## config.mk

```make
export PLATFORM = ihp-sg13g2
export DESIGN_NAME = ds1302_xfer
export DESIGN_NICKNAME = d
export VERILOG_FILES = /design/src/rtl/ds1302_xfer.sv
export SDC_FILE = /design/constraint.sdc
export NUM_CORES = 1
export LEC_CHECK = 0
export ABC_AREA = 0
export BUFFER_PORTS_ARGS = -buffer_cell sg13g2_buf_4
export CORE_MARGIN = 18
export CORE_UTILIZATION = 45
export DETAILED_ROUTE_END_ITERATION = 10
export GPL_ROUTABILITY_DRIVEN = 1
export GPL_TIMING_DRIVEN = 0
export PLACE_DENSITY_LB_ADDON = 0.05
export SLEW_MARGIN = 10
export SYNTH_ARGS = -nofsm -noshare
export SYNTH_HDL_FRONTEND = slang
export SYNTH_SLANG_ARGS = --single-unit
```

## constraint.sdc

```tcl
create_clock -name clk -period 1.3 [get_ports clk]
set_input_delay 0.13 -clock clk [delete_from_list [all_inputs] [get_ports clk]]
set_output_delay 0.13 -clock clk [all_outputs]
set_load 0.01 [all_outputs]
```

## src/rtl/ds1302_xfer.sv

```systemverilog
// ds1302_xfer: DS1302 3-wire transfer engine (command byte, then single or burst data bytes).
// Burst/len handling is built only when DS1302_BURST_EN is defined; otherwise every transfer is one byte.
module ds1302_xfer #(
  parameter int CLK_DIV   = 50,
  parameter int MAX_BYTES = 31,
  localparam int LEN_W    = $clog2(MAX_BYTES + 1)
) (
  input  logic             clk,
  input  logic             rst,
  input  logic             start,
  input  logic             rw,
  input  logic             ram_sel,
  input  logic [4:0]       addr,
  input  logic             burst,
  input  logic [LEN_W-1:0] len,
  input  logic [7:0]       wdata,
  output logic             wready,
  output logic [7:0]       rdata,
  output logic             rvalid,
  output logic             busy,
  output logic             done,
  output logic             ce,
  output logic             sclk,
  output logic             io_oe,
  output logic             io_out,
  input  logic             io_in
);

  // state   | meaning
  // IDLE    | waiting for start, all pins low
  // SETUP   | ce high, cmd bit0 on io, sclk low for one half-period
  // CMD     | shifting the 8 command bits out
  // WDATA   | shifting write bytes out, wready per byte
  // RDATA   | io released, sampling io_in on sclk rise
  // HOLD    | sclk low for one half-period before ce drops
  // RECOVER | ce low for 2*CLK_DIV cycles, done on the last one
  typedef enum logic [2:0] {
    IDLE, SETUP, CMD, WDATA, RDATA, HOLD, RECOVER
  } state_t;

  localparam int DIV_W = $clog2(2 * CLK_DIV);
  localparam logic [DIV_W-1:0] HALF_TC = DIV_W'(CLK_DIV - 1);
  localparam logic [DIV_W-1:0] REC_TC  = DIV_W'(2 * CLK_DIV - 1);

  state_t           state_q, state_d;
  logic [DIV_W-1:0] div_q, div_d;
  logic [2:0]       bit_q, bit_d;
  logic [LEN_W-1:0] left_q, left_d;
  logic [7:0]       shift_q, shift_d;
  logic             rw_q, rw_d;
  logic             ce_q, ce_d;
  logic             sclk_q, sclk_d;
  logic             oe_q, oe_d;
  logic             io_out_q, io_out_d;
  logic [7:0]       rdata_q, rdata_d;
  logic             rvalid_q, rvalid_d;

  logic             burst_eff;
  logic [LEN_W-1:0] len_eff;
  logic [7:0]       cmd;
  logic             tc;

`ifdef DS1302_BURST_EN
  localparam logic [LEN_W-1:0] MAX_L = LEN_W'(MAX_BYTES);
  always_comb begin
    burst_eff = burst;
    if (len == '0)        len_eff = LEN_W'(1);
    else if (len > MAX_L) len_eff = MAX_L;
    else                  len_eff = len;
  end
`else
  logic unused_burst;
  assign unused_burst = ^{burst, len};
  assign burst_eff    = 1'b0;
  assign len_eff      = LEN_W'(1);
`endif

  assign cmd = {1'b1, ram_sel, (burst_eff ? 5'h1F : addr), rw};
  assign tc  = (div_q == '0);

  always_comb begin
    state_d  = state_q;
    div_d    = div_q;
    bit_d    = bit_q;
    left_d   = left_q;
    shift_d  = shift_q;
    rw_d     = rw_q;
    ce_d     = ce_q;
    sclk_d   = sclk_q;
    oe_d     = oe_q;
    io_out_d = io_out_q;
    rdata_d  = rdata_q;
    rvalid_d = 1'b0;
    wready   = 1'b0;
    done     = 1'b0;
    if (div_q != '0) div_d = div_q - DIV_W'(1);

    unique case (state_q)
      IDLE: begin
        if (start) begin
          state_d  = SETUP;
          div_d    = HALF_TC;
          rw_d     = rw;
          left_d   = len_eff - LEN_W'(1);
          shift_d  = cmd;
          ce_d     = 1'b1;
          oe_d     = 1'b1;
          io_out_d = cmd[0];
          sclk_d   = 1'b0;
        end
      end
      SETUP: begin
        if (tc) begin
          state_d = CMD;
          div_d   = HALF_TC;
          bit_d   = 3'd7;
        end
      end
      CMD, WDATA, RDATA: begin
        if (tc) begin
          div_d  = HALF_TC;
          sclk_d = ~sclk_q;
          if (!sclk_q) begin
            // rising edge: read bits are captured here, write bits are already stable
            if (state_q == RDATA) begin
              shift_d = {io_in, shift_q[7:1]};
              if (bit_q == 3'd0) begin
                rdata_d  = {io_in, shift_q[7:1]};
                rvalid_d = 1'b1;
              end
            end
          end else if (bit_q != 3'd0) begin
            bit_d = bit_q - 3'd1;
            if (state_q != RDATA) begin
              shift_d  = {1'b0, shift_q[7:1]};
              io_out_d = shift_q[1];
            end
          end else begin
            bit_d = 3'd7;
            if (state_q == CMD) begin
              if (rw_q) begin
                state_d  = RDATA;
                oe_d     = 1'b0;
                io_out_d = 1'b0;
              end else begin
                state_d  = WDATA;
                wready   = 1'b1;
                shift_d  = wdata;
                io_out_d = wdata[0];
              end
            end else if (left_q == '0) begin
              state_d = HOLD;
            end else begin
              left_d = left_q - LEN_W'(1);
              if (state_q == WDATA) begin
                wready   = 1'b1;
                shift_d  = wdata;
                io_out_d = wdata[0];
              end
            end
          end
        end
      end
      HOLD: begin
        if (tc) begin
          state_d  = RECOVER;
          div_d    = REC_TC;
          ce_d     = 1'b0;
          oe_d     = 1'b0;
          io_out_d = 1'b0;
        end
      end
      RECOVER: begin
        if (tc) begin
          done    = 1'b1;
          state_d = IDLE;
        end
      end
      default: state_d = IDLE;
    endcase
  end

  always_ff @(posedge clk or posedge rst) begin
    if (rst) begin
      state_q  <= IDLE;
      div_q    <= '0;
      bit_q    <= '0;
      left_q   <= '0;
      shift_q  <= '0;
      rw_q     <= 1'b0;
      ce_q     <= 1'b0;
      sclk_q   <= 1'b0;
      oe_q     <= 1'b0;
      io_out_q <= 1'b0;
      rdata_q  <= '0;
      rvalid_q <= 1'b0;
    end else begin
      state_q  <= state_d;
      div_q    <= div_d;
      bit_q    <= bit_d;
      left_q   <= left_d;
      shift_q  <= shift_d;
      rw_q     <= rw_d;
      ce_q     <= ce_d;
      sclk_q   <= sclk_d;
      oe_q     <= oe_d;
      io_out_q <= io_out_d;
      rdata_q  <= rdata_d;
      rvalid_q <= rvalid_d;
    end
  end

  assign busy   = (state_q != IDLE);
  assign ce     = ce_q;
  assign sclk   = sclk_q;
  assign io_oe  = oe_q;
  assign io_out = io_out_q;
  assign rdata  = rdata_q;
  assign rvalid = rvalid_q;

endmodule
```

## ihp-sg13g2_excerpts/config.mk

```make
# Some lines of ihp-sg13g2/config.mk
# A value set with ?= is a default, which the design's own settings replace.
export DONT_USE_CELLS += \
sg13g2_lgcp_1 \
sg13g2_sighold \
sg13g2_slgcp_1 \
sg13g2_dfrbp_2
export IO_PLACER_V ?= Metal2
export IO_PLACER_H ?= Metal3
export MIN_ROUTING_LAYER    ?= Metal2
export MAX_ROUTING_LAYER    ?= Metal5
```

## ihp-sg13g2_excerpts/tech.lef

```lef
# Some lines of ihp-sg13g2/lef/sg13g2_tech.lef
LAYER Metal1
  TYPE ROUTING ;
  DIRECTION HORIZONTAL ;
  PITCH 0.42 ;
  WIDTH 0.16 ;
END Metal1
LAYER Metal2
  TYPE ROUTING ;
  DIRECTION VERTICAL ;
  PITCH 0.48 ;
  WIDTH 0.20 ;
END Metal2
LAYER Metal3
  TYPE ROUTING ;
  DIRECTION HORIZONTAL ;
  PITCH 0.42 ;
  WIDTH 0.20 ;
END Metal3
LAYER Metal4
  TYPE ROUTING ;
  DIRECTION VERTICAL ;
  PITCH 0.48 ;
  WIDTH 0.20 ;
END Metal4
LAYER Metal5
  TYPE ROUTING ;
  DIRECTION HORIZONTAL ;
  PITCH 0.42 ;
  WIDTH 0.20 ;
END Metal5
# Some lines of ihp-sg13g2/lef/sg13g2_stdcell.lef
SITE CoreSite
  CLASS CORE ;
  SIZE 0.48 BY 3.78 ;
END CoreSite
```

## ihp-sg13g2_excerpts/setRC.tcl

```tcl
# Some lines of ihp-sg13g2/setRC.tcl
# Resistance in kohm and capacitance in pF, per um of wire. Final timing uses extracted values instead.
set_layer_rc -layer Metal2 -resistance 2.53519E-03 -capacitance 1.69121E-04
set_layer_rc -layer Metal3 -resistance 1.54329E-03 -capacitance 1.82832E-04
set_layer_rc -layer Metal4 -resistance 6.31424E-04 -capacitance 1.66454E-04
set_layer_rc -layer Metal5 -resistance 6.84051E-04 -capacitance 8.57431E-05
set_wire_rc -signal -resistance 2.07259E-03 -capacitance 1.73072E-04
set_wire_rc -clock -resistance 2.48603E-03 -capacitance 1.44812E-04
```

## ihp-sg13g2_excerpts/cells.lib

```liberty
/* Excerpt of the cell library that the flow read, with its values unchanged. Cells: for some kinds
   of gate, the type with the most instances after synthesis (run 1). Some cells of the worst setup
   path after layout (run 1) are included. Delay tables are given for some arcs of that path, cut to
   the rows and columns near its slews and loads. Of an arc's conditions, only those that set its
   delay on the path are kept. The other tables are samples, cut to their first index points. Other
   cells, attributes and tables are omitted. */
/* ihp-sg13g2/lib/sg13g2_stdcell_typ_1p20V_25C.lib */
library (sg13g2_stdcell_typ_1p20V_25C) {
  delay_model : table_lookup;
  capacitive_load_unit (1,pf);
  leakage_power_unit : "1pW";
  time_unit : "1ns";
  voltage_unit : "1V";
  nom_temperature : 25;
  nom_voltage : 1.2;
  operating_conditions (sg13g2_stdcell_typ_1p20V_25C) {
    process : 1;
    temperature : 25;
    voltage : 1.2;
  }
  lu_table_template (TIMING_DELAY_7x7ds1) {
    variable_1 : input_net_transition;
    variable_2 : total_output_net_capacitance;
  }
  power_lut_template (passive_POWER_7x1ds1) {
    variable_1 : input_transition_time;
  }
  cell (sg13g2_a21o_1) {
    area : 12.7008;
    pin (X) {
      direction : "output";
      function : "((A1*A2)+B1)";
      max_capacitance : 0.3;
      timing () {
        related_pin : "A2";
        timing_sense : positive_unate;
        timing_type : combinational;
        when : "!B1";
        cell_fall (TIMING_DELAY_7x7ds1) {
          index_1 ("0.0186, 0.0966, 0.174, 0.3294");
          index_2 ("0.001, 0.0234, 0.039");
          values ( \
            "0.100553, 0.165033, 0.201213", \
            "0.131804, 0.196942, 0.23306", \
            "0.153553, 0.220067, 0.256482", \
            "0.18601, 0.25557, 0.292401" \
          );
        }
      }
    }
    pin (A1) {
      direction : "input";
      capacitance : 0.00271758;
    }
    pin (A2) {
      direction : "input";
      capacitance : 0.00280734;
    }
    pin (B1) {
      direction : "input";
      capacitance : 0.00263163;
    }
  }
  cell (sg13g2_buf_1) {
    area : 7.2576;
    pin (X) {
      direction : "output";
      function : "A";
      max_capacitance : 0.3;
      timing () {
        related_pin : "A";
        timing_sense : positive_unate;
        timing_type : combinational;
        cell_rise (TIMING_DELAY_7x7ds1) {
          index_1 ("0.0966, 0.174");
          index_2 ("0.001, 0.0234, 0.039");
          values ( \
            "0.0829743, 0.149228, 0.192875", \
            "0.103788, 0.170779, 0.214343" \
          );
        }
      }
    }
    pin (A) {
      direction : "input";
      capacitance : 0.00226339;
    }
  }
  cell (sg13g2_buf_8) {
    area : 23.5872;
    pin (X) {
      direction : "output";
      function : "A";
      max_capacitance : 2.4;
      timing () {
        related_pin : "A";
        timing_sense : positive_unate;
        timing_type : combinational;
        cell_rise (TIMING_DELAY_7x7ds1) {
          index_1 ("0.0966, 0.174");
          index_2 ("0.001, 0.1872");
          values ( \
            "0.0936785, 0.167695", \
            "0.118276, 0.194256" \
          );
        }
      }
    }
    pin (A) {
      direction : "input";
      capacitance : 0.00856578;
    }
  }
  cell (sg13g2_dfrbpq_1) {
    area : 48.9888;
    cell_leakage_power : 510.516;
    pin (Q) {
      direction : "output";
      function : "IQ";
      max_capacitance : 0.3;
    }
    pin (CLK) {
      direction : "input";
      capacitance : 0.00276968;
      internal_power () {
        rise_power (passive_POWER_7x1ds1) {
          index_1 ("0.0186, 0.0966, 0.174");
          values ( \
            "0.0110468, 0.0106605, 0.0106869" \
          );
        }
      }
    }
    pin (D) {
      direction : "input";
      capacitance : 0.00141962;
    }
    pin (RESET_B) {
      direction : "input";
      capacitance : 0.00508666;
    }
    ff (IQ,IQN) {
      clear : "RESET_B'";
      clocked_on : "CLK";
      next_state : "D";
    }
  }
  cell (sg13g2_dfrbpq_2) {
    area : 50.8032;
    pin (Q) {
      direction : "output";
      function : "IQ";
      max_capacitance : 0.6;
      timing () {
        related_pin : "CLK";
        timing_sense : non_unate;
        timing_type : rising_edge;
        cell_fall (TIMING_DELAY_7x7ds1) {
          index_1 ("0.0186, 0.0966");
          index_2 ("0.001, 0.0468");
          values ( \
            "0.166796, 0.229169", \
            "0.204373, 0.266674" \
          );
        }
      }
    }
    pin (CLK) {
      direction : "input";
      capacitance : 0.00277906;
    }
    pin (D) {
      direction : "input";
      capacitance : 0.00142328;
    }
    pin (RESET_B) {
      direction : "input";
      capacitance : 0.00513072;
    }
    ff (IQ,IQN) {
      clear : "RESET_B'";
      clocked_on : "CLK";
      next_state : "D";
    }
  }
  cell (sg13g2_mux2_1) {
    area : 18.144;
    cell_leakage_power : 246.339;
    pin (X) {
      direction : "output";
      function : "(!S*A0)+(S*A1)";
      max_capacitance : 0.3;
      timing () {
        related_pin : "S";
        timing_sense : negative_unate;
        timing_type : combinational;
        when : "(A0 * !A1)";
        cell_fall (TIMING_DELAY_7x7ds1) {
          index_1 ("0.0186, 0.0966");
          index_2 ("0.001, 0.0234");
          values ( \
            "0.138607, 0.204684", \
            "0.171992, 0.237997" \
          );
        }
      }
    }
    pin (A0) {
      direction : "input";
      capacitance : 0.00278055;
    }
    pin (A1) {
      direction : "input";
      capacitance : 0.00288461;
    }
    pin (S) {
      direction : "input";
      capacitance : 0.00505031;
    }
  }
  cell (sg13g2_nand2_1) {
    area : 7.2576;
    cell_leakage_power : 81.2456;
    pin (Y) {
      direction : "output";
      function : "!(A*B)";
      max_capacitance : 0.3;
    }
    pin (A) {
      direction : "input";
      capacitance : 0.00288593;
    }
    pin (B) {
      direction : "input";
      capacitance : 0.00297812;
    }
  }
  cell (sg13g2_nand2_2) {
    area : 10.8864;
    pin (Y) {
      direction : "output";
      function : "!(A*B)";
      max_capacitance : 0.6;
      timing () {
        related_pin : "A";
        timing_sense : negative_unate;
        timing_type : combinational;
        cell_fall (TIMING_DELAY_7x7ds1) {
          index_1 ("0.0186, 0.0966");
          index_2 ("0.001, 0.0468");
          values ( \
            "0.027759, 0.128487", \
            "0.0486642, 0.169885" \
          );
        }
      }
    }
    pin (A) {
      direction : "input";
      capacitance : 0.00559162;
    }
    pin (B) {
      direction : "input";
      capacitance : 0.00571313;
    }
  }
  cell (sg13g2_nor2_1) {
    area : 7.2576;
    cell_leakage_power : 82.9235;
    pin (Y) {
      direction : "output";
      function : "!(A+B)";
      max_capacitance : 0.3;
    }
    pin (A) {
      direction : "input";
      capacitance : 0.00304068;
    }
    pin (B) {
      direction : "input";
      capacitance : 0.00291906;
    }
  }
  cell (sg13g2_nor3_2) {
    area : 16.3296;
    pin (Y) {
      direction : "output";
      function : "!(A+B+C)";
      max_capacitance : 0.6;
      timing () {
        related_pin : "A";
        timing_sense : negative_unate;
        timing_type : combinational;
        cell_rise (TIMING_DELAY_7x7ds1) {
          index_1 ("0.0186, 0.0966");
          index_2 ("0.001, 0.0468");
          values ( \
            "0.0698204, 0.274513", \
            "0.0948904, 0.301871" \
          );
        }
      }
    }
    pin (A) {
      direction : "input";
      capacitance : 0.00575969;
    }
    pin (B) {
      direction : "input";
      capacitance : 0.0057518;
    }
    pin (C) {
      direction : "input";
      capacitance : 0.00557185;
    }
  }
  cell (sg13g2_o21ai_1) {
    area : 9.072;
    cell_leakage_power : 126.64;
    pin (Y) {
      direction : "output";
      function : "!((A1+A2)*B1)";
      max_capacitance : 0.3;
    }
    pin (A1) {
      direction : "input";
      capacitance : 0.00337155;
    }
    pin (A2) {
      direction : "input";
      capacitance : 0.0033406;
    }
    pin (B1) {
      direction : "input";
      capacitance : 0.00320963;
    }
  }
}
```

Cells and area after synthesis (run 1), for the excerpt's cell types
{"lib_cell": "dfrbpq_1", "count": 39, "area_um2": 1910.6}
{"lib_cell": "mux2_1", "count": 30, "area_um2": 544.3}
{"lib_cell": "o21ai_1", "count": 24, "area_um2": 217.7}
{"lib_cell": "nand2_1", "count": 20, "area_um2": 145.2}
{"lib_cell": "nor2_1", "count": 17, "area_um2": 123.4}
{"lib_cell": "a21o_1", "count": 6, "area_um2": 76.2}
{"lib_cell": "buf_1", "count": 5, "area_um2": 36.3}
{"lib_cell": "nand2_2", "count": 3, "area_um2": 32.7}
{"lib_cell": "nor3_2", "count": 2, "area_um2": 32.7}
{"lib_cell": "buf_8", "count": 1, "area_um2": 23.6}
{"lib_cell": "other types (18)", "count": 85, "area_um2": 841.7}
{"lib_cell": "all cells", "count": 232, "area_um2": 3984.2}

Worst setup path after layout (run 1), arc by arc
Loads are pin plus wire capacitance. Wire resistance can move a delay away from a plain table lookup.
{"block": "layout_path_start", "kind": "register to register", "launch_clk_at_ns": 0.2290}
{"lib_cell": "dfrbpq_2", "arc": "CLK -> Q", "edge_in_out": "rise -> fall", "wire_delay_in_ns": 0.0000, "input_transition_ns": 0.0416, "load_cap_pF": 0.0141, "cell_delay_ns": 0.1957, "out_arrival_ns": 0.4247}
{"lib_cell": "nor4_2", "arc": "A -> Y", "edge_in_out": "fall -> rise", "wire_delay_in_ns": 0.0002, "input_transition_ns": 0.0348, "load_cap_pF": 0.0082, "cell_delay_ns": 0.1598, "out_arrival_ns": 0.5847}
{"lib_cell": "buf_1", "arc": "A -> X", "edge_in_out": "rise -> rise", "wire_delay_in_ns": 0.0001, "input_transition_ns": 0.1300, "load_cap_pF": 0.0124, "cell_delay_ns": 0.1258, "out_arrival_ns": 0.7106}
{"lib_cell": "nand2_2", "arc": "A -> Y", "edge_in_out": "rise -> fall", "wire_delay_in_ns": 0.0001, "input_transition_ns": 0.0610, "load_cap_pF": 0.0320, "cell_delay_ns": 0.1146, "out_arrival_ns": 0.8252}
{"lib_cell": "a21o_1", "arc": "A2 -> X", "edge_in_out": "fall -> fall", "wire_delay_in_ns": 0.0007, "input_transition_ns": 0.1099, "load_cap_pF": 0.0115, "cell_delay_ns": 0.1660, "out_arrival_ns": 0.9919}
{"lib_cell": "nor3_2", "arc": "A -> Y", "edge_in_out": "fall -> rise", "wire_delay_in_ns": 0.0001, "input_transition_ns": 0.0516, "load_cap_pF": 0.0098, "cell_delay_ns": 0.1199, "out_arrival_ns": 1.1120}
{"lib_cell": "buf_8", "arc": "A -> X", "edge_in_out": "rise -> rise", "wire_delay_in_ns": 0.0001, "input_transition_ns": 0.0995, "load_cap_pF": 0.0483, "cell_delay_ns": 0.1133, "out_arrival_ns": 1.2253}
{"lib_cell": "mux2_1", "arc": "S -> X", "edge_in_out": "rise -> fall", "wire_delay_in_ns": 0.0002, "input_transition_ns": 0.0390, "load_cap_pF": 0.0046, "cell_delay_ns": 0.1581, "out_arrival_ns": 1.3836}
{"block": "layout_path_end", "t_arrival_ns": 1.3837, "t_required_ns": 1.4146, "slack_ns": 0.0309}

==> results_dict.tcl, run 1 <==
set metrics [dict create \
    synth_compound_area_frac 0.1243 \
    syn2layout_area_growth_pct 29.87 \
    syn_area_um2 3984 \
    ir_drop_mv 8.360 \
    n_antenna_cell 0 \
    static-leakage-power_nw 241.9 \
    nets 343 \
    cts_root_buffer "buf_4" \
    drc 0 \
    worst_pin_slew_ns 0.3276 \
    ys_seq_area_frac 0.4795 \
    yosys.area.top_type "dfrbpq_1" \
    wire_per_inst_um 25.66 \
    drtAntennaViolNets 0 \
    tapCellCount 0 \
    placed_cell_area_um2 4580 \
    coreArea_um2 8491 \
    period_share 0.9762 \
    final_area_um2 5175 \
    synth.avg_cell_area_um2 17.17 \
    syn_inst 232 \
    grt-ovfl-total 0 \
    clock-sinks 39 \
    grt_pass1_vias 2055 \
    io_pins 41 \
    numPortBuffers 34 \
    rsz0062_at_grt "yes" \
    postCtsHoldBufs 0 \
    timing.fmax_mhz 788.0 \
    synth-xor-area-share 0.01093 \
    final_cell_mix "47 x buf_4, 32 x dfrbpq_1, 31 x buf_1" \
    hp-class "primary input to flip-flop" \
    yosys_warnings 1 \
    die_area_um2 16920 \
    drv_fanout 0 \
    cts_buffer_depth 2 \
    post-place-ws_ns -0.4131 \
    worstPathArrival_ns 1.38 \
    drv_cap 0 \
    die_height_um 130.1 \
    die_w_um 130.1 \
    synth_nets 257 \
    yosys.area_share.simple 0.2122 \
    drive_above_1_share 0.2902 \
    worst-setup-path-type "flip-flop to flip-flop" \
    layout_commonest_cell "buf_4" \
    grt_use_total 0.06846 \
    slew_headroom 0.8693 \
    synthDistinctLibCells 28 \
    grt_max_degree 9 \
    hold_viol_final 0 \
    vias 1981 \
    gp_congestion 0.4805 \
    power_density_nw_per_um2 974.5 \
    cts_buffers 9 \
    synth_flop_cell "dfrbpq_1" \
    cts_tree "built" \
    antenna_found_initial 0 \
    grt_first_pass_wirelength_um 12930 \
    synth_top_area_share 0.4795 \
    crit_fanout 7 \
    num_rows 24 \
    holdWs_ns 0.09321 \
    skew_ns 0.004270 \
    clock_latency_ns 0.23 \
    cp.required_ns 1.41 \
    htreeDepth 3 \
    slew_viol_final 0 \
    first_iter_violations 144 \
    setup_viol 0 \
    setup_ws_ns 0.03091 \
    cp-end-kind "flip-flop" \
    utilization 0.6094 \
    synth_comb_area_leader "simple AND/OR/NAND/NOR gates" \
    crit_path_start_kind "flip-flop" \
    total_power_w 0.005043 \
    hpwl_um 5927 \
    synthTopCellsByArea "dfrbpq_1 48%, mux2_1 14%, o21ai_1 5.5%" \
    ys_seq_elements 39 \
    dr.pass1.iters 4 \
    synth.area.mux_share 0.1366 \
    via_per_inst 6.249 \
    path_clk_slew_ns 0.04 \
    status "finished, final reports clean" \
    min_period_ns 1.269 \
    initial_core_util 0.4692 \
    wl_um 8135 \
]
synth_stat cells, types with 2 or more instances:
library cell and n:
a21o_1 6, mux2_1 30, nor4_1 3, nor4_2 3, a21oi_1 15, nand3_1 8, or3_1 3, a22oi_1 6
nand4_1 2, nor2_1 17, nor2b_1 5, or2_1 3, xnor2_1 2, nand2_2 3, buf_1 5, o21ai_1 24
buf_2 4, and2_1 5, nand2b_1 5, dfrbpq_1 39, nand2_1 20, nand3b_1 2, inv_1 9, nor3_2 2
nand2b_2 2, nor3_1 7
logic make-up (layout without fill, tap and decap cells):
family | Yosys count | count (layout)
muxes | 30 | 30
and+or+nand+nor | 90 | 90
buffers and inverters | 19 | 104
DFF | 39 | 39
AOI/OAI and AO/OA | 51 | 51
xor gates and xnor gates | 3 | 3
worst max-delay path, stage by stage (launching register included):
cell and delay, ns:
dfrbpq_2 0.20, nor4_2 0.16, buf_1 0.13, nand2_2 0.11, a21o_1 0.17, nor3_2 0.12
buf_8 0.11, mux2_1 0.16
routing by layer:
layer | global-route usage | up-vias | routed length (um)
Metal4 | 0.007184 | 0 | 415
Metal2 | 0.1716 | 905 | 4175
Metal1 | - | 1020 | -
Metal3 | 0.1047 | 56 | 3544
Metal5 | 0 | - | 0
worst paths after layout:
path | start | slack (ns) | to | depth (start not counted)
worst max-delay path | div_q[2] | 0.03 | shift_q[3] | 7
max in group asynchronous | rst | 0.62 | shift_q[5] | 4
min in group asynchronous | rst | 0.32 | left_q[0] | 3
worst min-delay path | rw | 0.09 | rw_q | 2
worst max register to register | div_q[2] | 0.03 | shift_q[3] | 7
worst min register to register | left_q[4] | 0.28 | left_q[4] | 1
timing repair:
item                       CTS  global route
gates resized for setup     22            24
setup endpoints to repair   29            29
setup buffers               20             9
cloned                       0             0
pin swaps                   12            12
power by group:
part | internal [W] | total, W | switching (W)
Sequential | 0.00213 | 0.00232 | 0.000193
Combinational | 0.00119 | 0.00220 | 0.00101
Clock | 0.000256 | 0.000526 | 0.000270
Total | 0.00357 | 0.00504 | 0.00147
sequential cells by signal (all words and copies together) (netlist names):
register	count
io_oe	1
rdata	8
sclk	1
ce	1
state_q	3
bit_q	3
rvalid	1
left_q	5
div_q	7
rw_q	1
io_out	1
shift_q	7
final cells by class:
type	count	area, um2
fill	458	3317
multi-input combinational	174	1978
sequential	39	1923
timing repair buffer	77	954.4
clock buffer	9	130.6
buffer	8	127.0
inverter	9	56.25
clock inverter	1	5.443
per-stage QoR:
step | instances | TNS, ns
floorplan | 232 | 0
global placement | 266 | -6.676
detailed placement | 280 | -6.719
CTS | 309 | -0.001038
global route | 317 | -0.6362
finish | 317 | 0
Power figures use the tool's default switching activity.
==> inputs of run 2 (changes only) <==
--- a/config.mk
+++ b/config.mk
@@ -6,9 +6,9 @@
 export NUM_CORES = 1
 export LEC_CHECK = 0
 export ABC_AREA = 0
-export BUFFER_PORTS_ARGS = -buffer_cell sg13g2_buf_4
+export BUFFER_PORTS_ARGS = -buffer_cell sg13g2_buf_2
 export CORE_MARGIN = 18
-export CORE_UTILIZATION = 45
+export CORE_UTILIZATION = 51
 export DETAILED_ROUTE_END_ITERATION = 10
 export GPL_ROUTABILITY_DRIVEN = 1
 export GPL_TIMING_DRIVEN = 0
==> results_dict.tcl, run 2 (synthesis results as in run 1) <==
set metrics [dict create \
    status "finished, final reports clean" \
    num-fill-cells 390 \
    drive_above_1_share 0.2840 \
    path_clk_slew_ns 0.04 \
    drtAntennaViolNets 0 \
    grt_use_total 0.07452 \
    grt_max_degree 9 \
    initial_core_util 0.5217 \
    crit_path_start_kind "flip-flop" \
    worstPathArrival_ns 1.38 \
    worst-setup-path-type "flip-flop to flip-flop" \
    path_depth 10 \
    die_w_um 124.4 \
    timing.fmax_mhz 782.6 \
    dr.pass1.iters 4 \
    coreArea_um2 7637 \
    setup_ws_ns 0.02222 \
    wire_per_inst_um 24.91 \
    layout_commonest_cell "buf_2" \
    numPortBuffers 34 \
    route.metal4.wl_um 233 \
    cp-end-kind "flip-flop" \
    hold_depth 2 \
    hp-class "primary input to flip-flop" \
    worst_pin_slew_ns 0.2357 \
    htreeDepth 3 \
    slew_viol_final 0 \
    final_cell_mix "44 x buf_2, 38 x buf_1, 33 x dfrbpq_1" \
    cp_common_cell "buf_1" \
    critPathBufInv 4 \
    drc 0 \
    wl_metal3_um 3602 \
    min_period_ns 1.278 \
    period_share 0.9829 \
    crit_fanout 8 \
    syn2layout_area_growth_pct 25.09 \
    multi_input_area_um2 1987 \
    reg2reg_from "state_q[1]" \
    antenna_found_initial 0 \
    hold_viol_final 0 \
    grt_first_pass_wirelength_um 12790 \
    post-place-ws_ns -0.4349 \
    holdCritStartpoint "rw" \
    power_density_nw_per_um2 997.2 \
    regArea_um2 1921 \
    largest_reg_flops 8 \
    io_pins 41 \
    setup_viol 0 \
    wl_um 8070 \
    r2r_setup_slack_ns 0.02 \
    drv_fanout 0 \
    cts_buffer_depth 2 \
    die_height_um 124.4 \
    critPathTopFamily "buffers and inverters" \
    n_antenna_cell 0 \
    grt_pass1_vias 2040 \
    num_rows 23 \
    cts_tree "built" \
    clock-sinks 39 \
    nets 350 \
    tapCellCount 0 \
    clock_latency_ns 0.23 \
    via_per_inst 6.207 \
    first_iter_violations 116 \
    hold_end "rw_q" \
    skew_ns 0.004970 \
    cts_root_buffer "buf_4" \
    cts_buffers 9 \
    fin_cells 324 \
    cp.required_ns 1.40 \
    vias 2011 \
    gp_congestion 0.4987 \
    slowest_delay_ns 0.21 \
    crit_path_cell_trace "buf_2, buf_8, or3_1, nor2_1, a21o_1, nor4_2, buf_1, buf_1, nand2_1, o21ai_1" \
    ir_drop_mv 17.61 \
    wl_metal2_um 4234 \
    grt-ovfl-total 0 \
    rsz0062_at_grt "yes" \
    die_area_um2 15470 \
    reg2reg_to "state_q[1]" \
    ff2ff_path_depth 10 \
    slowest_stage "dfrbpq_2" \
    hpwl_um 5826 \
    dp_cells 280 \
    slew_headroom 0.9060 \
    drv_cap 0 \
    static-leakage-power_nw 196.8 \
]
## run 2: cell type report
| type | count | area share |
|---|---|---|
| multi-input combinational | 174 | 0.3986 |
| inverter | 9 | 0.01129 |
| timing repair buffer | 84 | 0.1591 |
| buffer | 8 | 0.01820 |
| clock inverter | 1 | 0.001092 |
| clock buffer | 9 | 0.02621 |
| sequential | 39 | 0.3855 |
## run 2: worst register-to-register path, stage delays in order, from the launching register on
cell and delay [ns]:
dfrbpq_2 0.21, buf_2 0.11, buf_8 0.09, or3_1 0.09, nor2_1 0.05, a21o_1 0.14, nor4_2 0.17, buf_1 0.12
buf_1 0.09, nand2_1 0.05, o21ai_1 0.04
## run 2: repair_timing
item,4_1_cts,5_1_grt
resized for setup,22,22
setup endpoints to repair,29,34
hold buffers,0,0
pin swaps,10,13
setup buffers,18,19
cloned,0,0
## run 2: metal layers
| layer | vias up | GRT usage | part of all wire |
|---|---|---|---|
| Metal5 | - | 0 | 0 |
| Metal4 | 0 | 0 | 0.029 |
| Metal3 | 44 | 0.1173 | 0.45 |
| Metal2 | 930 | 0.1900 | 0.52 |
| Metal1 | 1037 | - | - |
## run 2: power by group
group / switching, W / internal [W]
clock: 0.000275 / 0.000256
combinational: 0.00103 / 0.00111
sequential: 0.000180 / 0.00212
total: 0.00148 / 0.00349
## run 2: worst max-delay path by stage
stage                           from         end  slack (ns)
after floorplan             div_q[0]  state_q[2]       0.001
after global placement    state_q[1]  shift_q[2]       -0.25
after detailed placement  state_q[1]  shift_q[5]       -0.43
after CTS                 state_q[1]  shift_q[5]      0.0003
after global routing            sclk  state_q[1]       -0.07
final                     state_q[1]  state_q[1]        0.02
## run 2: per-stage QoR
stage / power, W / utilization / hold slack [ns] / area [um2] / TNS (ns)
after floorplan: 0.003544 / - / 0.2568 / 3984 / 0
after global placement: 0.003924 / 0.5621 / 0.2689 / 4293 / -6.248
after detailed placement: 0.003994 / 0.5754 / 0.2808 / 4394 / -6.932
after CTS: 0.004752 / 0.6241 / 0.09289 / 4766 / 0
after global routing: 0.005274 / 0.6526 / 0.08505 / 4984 / -0.4344
final: 0.004970 / 0.6526 / 0.1005 / 4984 / 0
==> inputs of run 3 (changes only) <==
--- a/config.mk
+++ b/config.mk
@@ -13,6 +13,7 @@
 export GPL_ROUTABILITY_DRIVEN = 1
 export GPL_TIMING_DRIVEN = 0
 export PLACE_DENSITY_LB_ADDON = 0.05
+export REMOVE_ABC_BUFFERS = 1
 export SLEW_MARGIN = 10
 export SYNTH_ARGS = -nofsm -noshare
 export SYNTH_HDL_FRONTEND = slang
==> results_dict.tcl, run 3 (synthesis results as in run 1) <==
set metrics [dict create \
    nets 350 \
    clock_latency_ns 0.23 \
    ir_drop_mv 10.07 \
    multi_input_area_um2 2003 \
    cts_buffers 9 \
    antenna_found_initial 0 \
    slew_headroom 0.8826 \
    tapCellCount 0 \
    cts_tree "built" \
    min_period_ns 1.342 \
    r2r_setup_slack_ns -0.04 \
    hpwl_um 5652 \
    io_pins 41 \
    die_area_um2 15470 \
    final_cell_mix "43 x buf_2, 39 x buf_1, 34 x dfrbpq_1" \
    cts_buffer_depth 2 \
    drive_above_1_share 0.2809 \
    drc 0 \
    slew_viol_final 0 \
    numPortBuffers 34 \
    num-fill-cells 392 \
    cp-end-kind "flip-flop" \
    drv_fanout 0 \
    hold_viol_final 0 \
    regArea_um2 1920 \
    setup_viol 10 \
    post-place-ws_ns -0.3840 \
    setup_ws_ns -0.04242 \
    initial_core_util 0.5217 \
    crit_fanout 8 \
    grt-ovfl-total 0 \
    n_antenna_cell 0 \
    die_w_um 124.4 \
    worst-setup-path-type "flip-flop to flip-flop" \
    worstPathArrival_ns 1.46 \
    grt_max_degree 9 \
    drv_cap 0 \
    cp.required_ns 1.41 \
    static-leakage-power_nw 196.5 \
    grt_pass1_vias 1974 \
    layout_commonest_cell "buf_2" \
    num_rows 23 \
    drtAntennaViolNets 0 \
    clock-sinks 39 \
    syn2layout_area_growth_pct 24.82 \
    skew_ns 0.007828 \
    violations "negative setup slack" \
    power_density_nw_per_um2 995.3 \
    dr.pass1.iters 4 \
    gp_congestion 0.4837 \
    hp-class "primary input to flip-flop" \
    timing.fmax_mhz 744.9 \
    period_share 1.033 \
    die_height_um 124.4 \
    wire_per_inst_um 26.00 \
    wl_um 8423 \
    path_clk_slew_ns 0.04 \
    worst_pin_slew_ns 0.2944 \
    coreArea_um2 7637 \
    grt_first_pass_wirelength_um 12690 \
    grt_use_total 0.07472 \
    rsz0062_at_grt "yes" \
    cts_root_buffer "buf_4" \
    utilization 0.6512 \
    via_per_inst 6.253 \
    status "complete, but fails checks" \
    vias 2026 \
    htreeDepth 3 \
    crit_path_start_kind "flip-flop" \
    total_power_w 0.004950 \
    first_iter_violations 237 \
    largest_reg_flops 8 \
]
## run 3: report_power, final
group,switching (W),internal [W]
clock network,0.000256,0.000255
logic,0.00102,0.00109
registers,0.000209,0.00212
total,0.00148,0.00347
## run 3: cell type report
cell class	count	area share
flip-flops and latches	39	0.3860
clock buffers	9	0.02627
clock inverters	1	0.001094
inverters	9	0.01022
multi-input cells	174	0.4028
repair buffers	92	0.1737
## run 3: final timing paths
kind,depth (start not counted),end,from
max,7,io_out,state_q[0]
min,2,rdata[7],io_in
max reg2reg,7,io_out,state_q[0]
min reg2reg,1,left_q[4],left_q[4]
max in group asynchronous,4,rdata[3],rst
min in group asynchronous,3,shift_q[5],rst
## run 3: timing repair
| item | in CTS | in global routing |
|---|---|---|
| hold buffers | 0 | 0 |
| setup buffers | 27 | 18 |
| resized for setup | 24 | 21 |
| setup endpoints to repair | 32 | 30 |
| pin swaps | 10 | 14 |
## run 3: layer usage
layer,global-route usage,vias to the layer above,routed length [um]
Metal5,0,-,3
Metal4,0.0003060,2,323
Metal3,0.1123,70,3517
Metal2,0.1974,921,4578
Metal1,-,1033,-
## run 3: worst max-delay path, stage by stage, from the launching register on
cell	delay, ns
dfrbpq_2	0.23
buf_4	0.14
nor2_2	0.06
a22oi_1	0.13
a22oi_1	0.12
buf_1	0.10
nor4_1	0.23
mux2_1	0.21
## run 3: stage by stage
step	TNS (ns)	instance area, um2	hold WS, ns	cells
after floorplan	-7.488	3888	0.2568	222
after global placement	-22.81	4197	0.2698	256
after detailed placement	-7.887	4335	0.2723	275
after CTS	0	4766	0.1109	310
after global routing	-1.514	4973	0.09429	324
final	-0.1793	4973	0.1123	324
